$ cat src/rtl/mac_dot_sequencer.sv
// mac_dot_sequencer: buffers (data, weight) operand pairs, streams them one per cycle to the
// single-precision MAC, brackets each VEC_LEN-element dot product with an accumulator clear,
// waits out the MAC pipeline and hands the captured sum to the next stage over valid/ready.
// No arithmetic happens here; all values pass through bit-exact.

module mac_dot_sequencer #(
    parameter int unsigned VEC_LEN     = 8,
    parameter int unsigned FIFO_DEPTH  = 4,
    parameter int unsigned MAC_LATENCY = 2
) (
    input  logic        clk,
    input  logic        rst,
    input  logic        in_valid,
    output logic        in_ready,
    input  logic [31:0] in_data,
    input  logic [31:0] in_weight,
    output logic [31:0] mac_data_value,
    output logic        mac_data_valid,
    output logic [31:0] mac_weight_value,
    output logic        mac_weight_valid,
    output logic        mac_clear,
    input  logic [31:0] mac_out,
    output logic        res_valid,
    input  logic        res_ready,
    output logic [31:0] res_value
);

    localparam int unsigned PtrW  = $clog2(FIFO_DEPTH);
    localparam int unsigned CntW  = $clog2(FIFO_DEPTH + 1);
    localparam int unsigned ElemW = $clog2(VEC_LEN + 1);
    localparam int unsigned LatW  = $clog2(MAC_LATENCY + 1);

    localparam logic [CntW-1:0]  FifoFull = CntW'(FIFO_DEPTH);
    localparam logic [ElemW-1:0] LastElem = ElemW'(VEC_LEN - 1);
    localparam logic [LatW-1:0]  LatDone  = LatW'(MAC_LATENCY);

    typedef enum logic [2:0] {
        StIdle,
        StClear,
        StStream,
        StDrain,
        StHold
    } state_e;

    // ------------------------------------------------------------------
    // Operand-pair FIFO
    // ------------------------------------------------------------------
    logic [63:0]     fifo_mem_q [FIFO_DEPTH];
    logic [PtrW-1:0] fifo_wr_ptr_q;
    logic [PtrW-1:0] fifo_rd_ptr_q;
    logic [CntW-1:0] fifo_cnt_q;
    logic            fifo_empty;
    logic            fifo_full;
    logic            push;
    logic            pop;
    logic [63:0]     fifo_rd_data;

    assign fifo_empty   = (fifo_cnt_q == '0);
    assign fifo_full    = (fifo_cnt_q == FifoFull);
    assign in_ready     = ~fifo_full;
    assign push         = in_valid & ~fifo_full;
    assign fifo_rd_data = fifo_mem_q[fifo_rd_ptr_q];

    // Storage: no reset needed, the pointers and count define which entries are live.
    always_ff @(posedge clk) begin
        if (push) begin
            fifo_mem_q[fifo_wr_ptr_q] <= {in_data, in_weight};
        end
    end

    // Pointers wrap naturally since FIFO_DEPTH is a power of two; push+pop keeps the count.
    always_ff @(posedge clk) begin
        if (rst) begin
            fifo_wr_ptr_q <= '0;
            fifo_rd_ptr_q <= '0;
            fifo_cnt_q    <= '0;
        end else begin
            if (push) begin
                fifo_wr_ptr_q <= fifo_wr_ptr_q + PtrW'(1);
            end
            if (pop) begin
                fifo_rd_ptr_q <= fifo_rd_ptr_q + PtrW'(1);
            end
            case ({push, pop})
                2'b10:   fifo_cnt_q <= fifo_cnt_q + CntW'(1);
                2'b01:   fifo_cnt_q <= fifo_cnt_q - CntW'(1);
                default: fifo_cnt_q <= fifo_cnt_q;
            endcase
        end
    end

    // ------------------------------------------------------------------
    // Sequencing FSM
    // ------------------------------------------------------------------
    state_e           state_q, state_d;
    logic [ElemW-1:0] elem_cnt_q, elem_cnt_d;
    logic [LatW-1:0]  lat_cnt_q, lat_cnt_d;
    logic             mac_valid_q, mac_valid_d;
    logic [31:0]      mac_data_q, mac_data_d;
    logic [31:0]      mac_weight_q, mac_weight_d;
    logic             mac_clear_q, mac_clear_d;
    logic             res_valid_q, res_valid_d;
    logic [31:0]      res_value_q, res_value_d;

    // State register.
    always_ff @(posedge clk) begin
        if (rst) begin
            state_q <= StIdle;
        end else begin
            state_q <= state_d;
        end
    end

    // Next state, counters, FIFO pop and next values of every registered output.
    always_comb begin
        state_d      = state_q;
        elem_cnt_d   = elem_cnt_q;
        lat_cnt_d    = lat_cnt_q;
        mac_valid_d  = 1'b0;
        mac_data_d   = mac_data_q;
        mac_weight_d = mac_weight_q;
        res_valid_d  = res_valid_q;
        res_value_d  = res_value_q;
        pop          = 1'b0;

        case (state_q)
            StIdle: begin
                if (!fifo_empty) begin
                    state_d = StClear;
                end
            end
            StClear: begin
                elem_cnt_d = '0;
                state_d    = StStream;
            end
            StStream: begin
                // An empty FIFO is a bubble: valids stay low and the MAC holds its sum.
                if (!fifo_empty) begin
                    pop          = 1'b1;
                    mac_valid_d  = 1'b1;
                    mac_data_d   = fifo_rd_data[63:32];
                    mac_weight_d = fifo_rd_data[31:0];
                    elem_cnt_d   = elem_cnt_q + ElemW'(1);
                    if (elem_cnt_q == LastElem) begin
                        lat_cnt_d = '0;
                        state_d   = StDrain;
                    end
                end
            end
            StDrain: begin
                // lat_cnt_q == k in the k-th cycle after the last pair reached the MAC.
                if (lat_cnt_q == LatDone) begin
                    res_value_d = mac_out;
                    res_valid_d = 1'b1;
                    state_d     = StHold;
                end else begin
                    lat_cnt_d = lat_cnt_q + LatW'(1);
                end
            end
            StHold: begin
                if (res_valid_q && res_ready) begin
                    res_valid_d = 1'b0;
                    state_d     = fifo_empty ? StIdle : StClear;
                end
            end
            default: begin
                state_d = StIdle;
            end
        endcase

        // Registered so the pulse lines up exactly with the CLEAR cycle.
        mac_clear_d = (state_d == StClear);
    end

    // Counters and registered outputs.
    always_ff @(posedge clk) begin
        if (rst) begin
            elem_cnt_q   <= '0;
            lat_cnt_q    <= '0;
            mac_valid_q  <= 1'b0;
            mac_data_q   <= '0;
            mac_weight_q <= '0;
            mac_clear_q  <= 1'b0;
            res_valid_q  <= 1'b0;
            res_value_q  <= '0;
        end else begin
            elem_cnt_q   <= elem_cnt_d;
            lat_cnt_q    <= lat_cnt_d;
            mac_valid_q  <= mac_valid_d;
            mac_data_q   <= mac_data_d;
            mac_weight_q <= mac_weight_d;
            mac_clear_q  <= mac_clear_d;
            res_valid_q  <= res_valid_d;
            res_value_q  <= res_value_d;
        end
    end

    assign mac_data_value   = mac_data_q;
    assign mac_weight_value = mac_weight_q;
    assign mac_data_valid   = mac_valid_q;
    assign mac_weight_valid = mac_valid_q;
    assign mac_clear        = mac_clear_q;
    assign res_valid        = res_valid_q;
    assign res_value        = res_value_q;

    // A clear must never coincide with a pair, or that pair would be lost from the sum.
    a_clear_excl: assert property (@(posedge clk) disable iff (rst)
        !(mac_clear && mac_data_valid));

    // The result must not change while the consumer is stalling.
    a_res_stable: assert property (@(posedge clk) disable iff (rst)
        (res_valid && !res_ready) |=> (res_valid && $stable(res_value)));

endmodule

$ cat config.mk
export PLATFORM = asap7
export DESIGN_NAME = mac_dot_sequencer
export DESIGN_NICKNAME = d
export VERILOG_FILES = /design/src/rtl/mac_dot_sequencer.sv
export SDC_FILE = /design/constraint.sdc
export NUM_CORES = 1
export LEC_CHECK = 0
export ABC_AREA = 1
export ABC_CLOCK_PERIOD_IN_PS = 375
export BUFFER_PORTS_ARGS = -buffer_cell BUFx2_ASAP7_75t_R
export CAP_MARGIN = 15
export CORE_MARGIN = 1
export CORE_UTILIZATION = 41
export CORNER = TC
export DETAILED_ROUTE_END_ITERATION = 6
export SYNTH_ARGS = -nofsm -noshare
export SYNTH_HDL_FRONTEND = slang
export SYNTH_SLANG_ARGS = --single-unit
$ cat constraint.sdc
# times in ps, capacitances in fF
create_clock -name clk -period 375 [get_ports clk]
set_input_delay 75 -clock clk [delete_from_list [all_inputs] [get_ports clk]]
set_output_delay 75 -clock clk [all_outputs]
set_load 1 [all_outputs]
==> summary.md, run 1 <==
| Metric | Value |
|---|---|
| Switching share of power | `27.45%` |
| Fillers | `2904` |
| Clock transition at the registers of the reported paths | `between 15 and 20 ps` |
| Leakage power | `~240 nW` |
| Starting density of the core | `just over 40%` |
| Fin. max-slew vios | `0` |
| Post-layout min period | `around 370 ps` |
| Critical Path, Cell by Cell | `NAND2x2 -> OAI21x1 -> INVx3 -> AND3x1 -> BUFx24 -> NAND2x1 -> OAI21x1` |
| Global route overflow | `0` |
| Starting DRT DRC Count | `roughly 190` |
| R2r endpoint | `fifo_mem_q[2][20]` |
| Sequential share of the synthesized area | `between 40% and 50%` |
| GP Congestion | `roughly 0.54` |
| RSZ-0062 raised after global routing | `no` |
| # rows | `between 80 and 90` |
| P_int | `2.456 mW` |
| Most common cell in the synthesized netlist | `DFFHQNx1` |
| Worst R2R Setup Slack | `between 9 and 10 ps` |
| Post-synth cell types | `26` |
| Seq pwr share | `between 50% and 60%` |
| Asr flop ratio synth | `0%` |
| Post-synthesis cell area | `approximately 240 um^2` |
| Clock latency on the worst-skew pair | `about 95 ps` |
| Crit-path max FO | `60` |
| Die H | `around 26 um` |
| DR WL M3 | `~2100 um` |
| Ant. Diodes | `0` |
| Cell mode on critical path | `OAI21x1` |
| Routed length per instance | `2.207 um` |
| Mean Syn Cell Area | `between 0.1 and 0.15 um^2` |
| Vias | `roughly 15000` |
| Router iterations before antenna repair | `4` |
| Main area contributors after synthesis | `DFFHQNx1 45%, AOI21x1 10%, NOR2x1 7.8%` |
| Crit path to | `fifo_mem_q[2][20]` |
| First-pass GRT wire length | `roughly 7300 um` |
| Clock power frac | `between 20 and 30%` |
| IO Port Bufs | `200` |
| Post-CTS setup buffers | `0` |
| Clock skew | `around 11 ps` |
| Post-synthesis instance total | `about 1800` |
| Top cell type's share of synthesized area | `between 40% and 50%` |
| Largest area contributor in the netlist | `DFFHQNx1` |
| Status | `finished clean` |
| Max Cap Viol | `0` |
| Vias in the first global route | `14290` |
| Flops & latches, synth | `roughly 370` |
| Largest net degree at the start of global routing | `131` |
| TNS Setup | `0 ps` |
| WS Path Type | `reg -> reg` |
| Max Fclk | `2736 MHz` |
| Final nets | `around 2000` |
| P per Cell Area | `roughly 13000 nW/um^2` |
| Clock tree root driver cell | `BUFx8` |
| Clk buf depth | `3` |
| Design area | `265.4 um^2` |
| Synth Net Count | `1875` |
| Period utilisation layout | `a little under 100%` |
| Total clock sinks | `approximately 370` |
| Max-slew headroom | `a little under two fifths` |
| Final setup fails | `0` |
| CP startpoint | `fifo_cnt_q[0]` |
| R2R depth | `7` |
| Chip width | `approximately 26 um` |
| Gate power share | `between 10% and 20%` |
| Hold slack final | `about 5.5 ps` |
| H-Tree Depth | `1` |
| GRT Util Overall | `approximately 8.2%` |
| Sw power | `between 0.9 and 1 mW` |
| Tot Pwr | `~3.4 mW` |
| Core area | `around 580 um^2` |
| Final ANT Viol Nets | `0` |
| Worst hold start | `mac_out[18]` |
| M4 Wirelength | `356 um` |
| Placed cell area | `253.5 um^2` |
| Max incr delay on CP | `73 ps` |
| Slowest CP cell | `DFFHQNx1` |
| Syn-to-layout area delta | `10.61%` |
| Maximum VDD drop | `0.004344 V` |
| DIE AREA | `between 600 and 700 um^2` |
| WL M2 | `roughly 2000 um` |
| Post-synth top flop | `DFFHQNx1` |
| WP data arrival | `about 440 ps` |
| Synth cell count leaders | `371 x DFFHQNx1, 215 x NOR2x1, 212 x AOI21x1, 199 x AO21x1, 178 x NAND2x1` |
| Critical Path Sink Type | `flip-flop` |
| CTS tree | `built` |
| Worst hold path type | `in -> reg` |
| Slew of the pin with the lowest slew margin | `between 200 and 250 ps` |
| Synth warn | `1` |
| Vias per cell | `between 7 and 8` |
| # DRC | `0` |
| Worst setup SP type | `flip-flop` |
| Routed wire length | `between 4000 and 5000 um` |
| Fraction of layout cells with a size suffix above 1 | `24.82%` |
| Worst Path Required | `about 440 ps` |
| Hpwl dp | `between 2000 and 3000 um` |
| Final Hold Viols | `0` |
| Io pins | `~200` |
| Reg-to-Reg Start | `fifo_cnt_q[0]` |
| Inserted Clock Buffers | `22` |
==> layout by cell type, fill, tap and decap left out, drive strengths merged, types with 2 or more instances in the layout <==
master     n
AND2      32
CKINVDC    2
NOR2     216
BUF      288
DFFHQN   371
INV      125
OA21     133
AOI21    212
AO21     199
OR3        4
NAND2    190
NAND3      4
OAI21    151
AND3       6
==> cell type report <==
class	count	area [um^2]	share of cell area (%)
multi-input cells	1152	114.7	43.20
clock inverters	8	1.079	0.4065
repair buffers	256	22.22	8.371
inverters	119	5.293	1.994
well taps	178	5.190	1.956
clock buffers	32	8.763	3.301
flip-flops and latches	371	108.2	40.77
==> worst min path at each step <==
stage / end / slack, ps / cells past startpoint
floorplan: fifo_mem_q[3][18] / 49 / 1
global placement: fifo_mem_q[3][23] / 50 / 1
detailed placement: fifo_mem_q[3][24] / 51 / 1
CTS: res_value[30] / 0.2 / 2
global route: res_value[30] / 1 / 2
finish: res_value[18] / 6 / 2
==> power groups by stage <==
stage               combinational [mW]  sequential, mW  clock [mW]
CTS                              0.655            1.81       0.942
global route                     0.687            1.83       0.974
floorplan                        0.542            1.83           0
finish                           0.648            1.81       0.925
detailed placement               0.649            1.85           0
global placement                 0.642            1.85           0
==> critical path, delay by kind of cell (launching register included) <==
| kind | cells | cell delay, ps |
|---|---|---|
| compound gates | 2 | 45 |
| flops | 1 | 73 |
| buf+inv | 2 | 62 |
| simple gates | 3 | 106 |
==> registers in the layout, summed over array words and instances (netlist names), 3 cells and up <==
signal            flops
fifo_mem_q          256
mac_weight_value     32
fifo_cnt_q            3
state_q               3
elem_cnt_q            4
res_value            32
mac_data_value       32
==> cell families after synthesis <==
family / Yosys count / share of synthesized area [%]
AOI/OAI and AO/OA: 697 / 30.69
and+or+nand+nor: 453 / 16.96
buffers and inverters: 252 / 7.133
xor gates and xnor gates: 2 / 0.1337
DFF: 371 / 45.08
==> metal layers <==
metal	global-route usage, %	share of wire, %
M6	0	0
M2	19.97	44
M7	0	0
M5	1.524	2.9
M3	16.13	46
M4	2.152	7.6
==> what timing repair did <==
item / in CTS / in global routing
resized for setup: 0 / 0
hold buffers: 26 / 3
hold endpoints to repair: 26 / 3
==> stage by stage <==
stage | utilization (%) | setup slack, ps | instances
detailed placement | 43.70 | 50.05 | 2047
floorplan | - | 92.17 | 1775
CTS | 45.72 | 38.64 | 2113
global placement | 43.70 | 55.41 | 2047
global route | 45.76 | 3.747 | 2116
finish | 45.76 | 9.447 | 2116
Power figures use the tool's default switching activity.
==> run 2, diff against run 1 <==
- ABC_CLOCK_PERIOD_IN_PS: 375 -> 472
- clock period: 375 -> 472 ps (I/O delays scaled with it)
==> summary.md, run 2 (synthesis gave the netlist of run 1 again) <==
| Metric | Value |
|---|---|
| Hold_buf cts | `0 (-100%)` |
| Final ANT Viol Nets | `0 (unchanged)` |
| Maximum VDD drop | `0.003226 V (-26%)` |
| Switching share of power | `27.08% (-0.37 points)` |
| Worst R2R Setup Slack | `101 ps (+92 ps)` |
| Post-layout min period | `370.7 ps (+5.130 ps)` |
| Reg-to-Reg Start | `fifo_cnt_q[0]` |
| Clock latency on the worst-skew pair | `93 ps (-2 ps)` |
| Fraction of layout cells with a size suffix above 1 | `23.76% (-1.1 points)` |
| Max Cap Viol | `0 (unchanged)` |
| GP Congestion | `0.5333 (-0.84%)` |
| Worst Slack Setup Final | `101.3 ps (+91.87 ps)` |
| P_int | `1.967 mW (-20%)` |
| Fillers | `2892 (-0.41%)` |
| Clock power frac | `27.9% (+0.6 points)` |
| Max Fclk | `2698 MHz (-1.4%)` |
| Worst Hold End | `res_value[25]` |
| Vias | `14790 (-1.6%)` |
| Worst hold path type | `in -> reg` |
| Ant. Diodes | `0 (unchanged)` |
| H-Tree Depth | `1 (unchanged)` |
| Seq pwr share | `53.3% (-0.2 points)` |
| Final setup fails | `0 (unchanged)` |
| Final nets | `1997 (-1.2%)` |
| Router iterations before antenna repair | `4 (unchanged)` |
| R2R depth | `8 (+1)` |
| Status | `finished clean` |
| Clk buf depth | `3 (unchanged)` |
| Routed length per instance | `2.225 um (+0.79%)` |
| DIE AREA | `686.0 um^2 (unchanged)` |
| Worst Path Required | `545 ps (+100 ps)` |
| Commonest non-fill, non-tap cell in the layout | `DFFHQNx1` |
| Worst setup SP type | `flip-flop` |
| R2r endpoint | `fifo_mem_q[3][29]` |
| Sw power | `0.7305 mW (-21%)` |
| Largest net degree at the start of global routing | `131 (unchanged)` |
| Starting density of the core | `41.37% (unchanged)` |
| WS Path Type | `reg -> reg` |
| CTS tree | `built` |
| Clock transition at the registers of the reported paths | `18 ps (about the same)` |
| WP data arrival | `443 ps (+8 ps)` |
| # DRC | `0 (unchanged)` |
| Hpwl dp | `3067 um (+3.3%)` |
| Vias per cell | `7.082 (-0.35%)` |
| Vias in the first global route | `13980 (-2.1%)` |
| Die H | `26.19 um (unchanged)` |
| Global route overflow | `0 (unchanged)` |
| Routed wire length | `4647 um (-0.49%)` |
| First-pass GRT wire length | `7288 um (-0.30%)` |
| Gate power share | `18.8% (-0.4 points)` |
| Io pins | `201 (unchanged)` |
| Worst hold start | `mac_out[25]` |
| Slew of the pin with the lowest slew margin | `220.9 ps (+18.89 ps)` |
| Starting DRT DRC Count | `149 (-20%)` |
| IO Port Bufs | `200 (unchanged)` |
| Total clock sinks | `371 (unchanged)` |
| Period utilisation layout | `78.53% (-19 points)` |
| Clock skew | `10.11 ps (-1.215 ps)` |
| Largest Register | `fifo_mem_q` |
| # rows | `89 (unchanged)` |
| Number of flip-flops in the largest register | `256 (unchanged)` |
| RSZ-0062 raised after global routing | `no` |
| Post-CTS setup buffers | `0 (unchanged)` |
| Crit-path max FO | `25 (-58%)` |
| Leakage power | `236.6 nW (-2.0%)` |
| Clock tree root driver cell | `BUFx8` |
| Fin. max-slew vios | `0 (unchanged)` |
| P per Cell Area | `10290 nW/um^2 (-19%)` |
| Critical Path Sink Type | `flip-flop` |
| Pre-CTS setup slack | `108.8 ps (+58.73 ps)` |
| Core area | `580.0 um^2 (unchanged)` |
| Final Hold Viols | `0 (unchanged)` |
| GRT Util Overall | `8.148% (-0.013 points)` |
| WHS Path Cells | `2 (unchanged)` |
| Inserted Clock Buffers | `22 (unchanged)` |
| Max-slew headroom | `30.98% (-5.9 points)` |
| Syn-to-layout area delta | `9.272%` |
| Most frequent cells in the layout | `369 x DFFHQNx1, 215 x NOR2x1, 212 x AOI21x1` |
| Fin util | `45.21% (-0.56 points)` |
| Chip width | `26.19 um (unchanged)` |
| Post_cts resized | `0 (unchanged)` |
| TNS Setup | `0 ps (unchanged)` |
run 2: area by class of cell:
| type | count | area, um^2 | share of cell area, % |
|---|---|---|---|
| Tap cell | 178 | 5.190 | 1.980 |
| Multi-Input combinational cell | 1152 | 114.7 | 43.73 |
| Timing Repair Buffer | 231 | 18.94 | 7.223 |
| Clock inverter | 3 | 0.5540 | 0.2113 |
| Clock buffer | 35 | 9.346 | 3.564 |
| Inverter | 119 | 5.293 | 2.018 |
| Sequential cell | 371 | 108.2 | 41.28 |
run 2: how the worst max path moves through the flow:
stage	start	to	cells past startpoint
global placement	in_valid	fifo_mem_q[3][29]	8
finish	fifo_cnt_q[0]	fifo_mem_q[3][29]	8
global route	fifo_cnt_q[0]	fifo_mem_q[3][29]	8
CTS	fifo_cnt_q[0]	fifo_mem_q[3][29]	8
floorplan	fifo_cnt_q[0]	fifo_mem_q[2][50]	8
detailed placement	in_valid	fifo_mem_q[3][29]	8
run 2: power groups by stage:
| stage | Sequential [mW] | Combinational (mW) | Clock, mW |
|---|---|---|---|
| after detailed placement | 1.47 | 0.512 | 0 |
| after global placement | 1.47 | 0.506 | 0 |
| after CTS | 1.44 | 0.514 | 0.766 |
| after global routing | 1.45 | 0.539 | 0.791 |
| after floorplan | 1.46 | 0.431 | 0 |
| final | 1.44 | 0.507 | 0.752 |
run 2: metrics by stage:
step / cells / cell area (um^2) / hold WS, ps / total power [mW]
2_1_floorplan: 1775 / 240.0 / 49.21 / 1.888
3_3_place_gp: 2051 / 252.3 / 50.54 / 1.976
3_5_place_dp: 2051 / 252.3 / 50.99 / 1.986
4_1_cts: 2089 / 262.2 / 17.79 / 2.722
5_1_grt: 2089 / 262.2 / 16.36 / 2.781
6_report: 2089 / 262.2 / 23.64 / 2.697
run 2: worst max-delay path, cell delays in order, from the launching register on:
cell and delay, ps:
DFFHQNx1 72, NAND2x2 33, OAI21x1 34, INVx3 24
NAND2x2 16, NOR2x2 63, BUFx10 61, NAND2x1 18
OAI21x1 10
run 2: routing by layer:
metal  GRT usage, %  wire, um
M2            19.63      1983
M3            16.20      2155
M4            2.129       364
M5            1.731       143
M6                0         0
M7                0         0
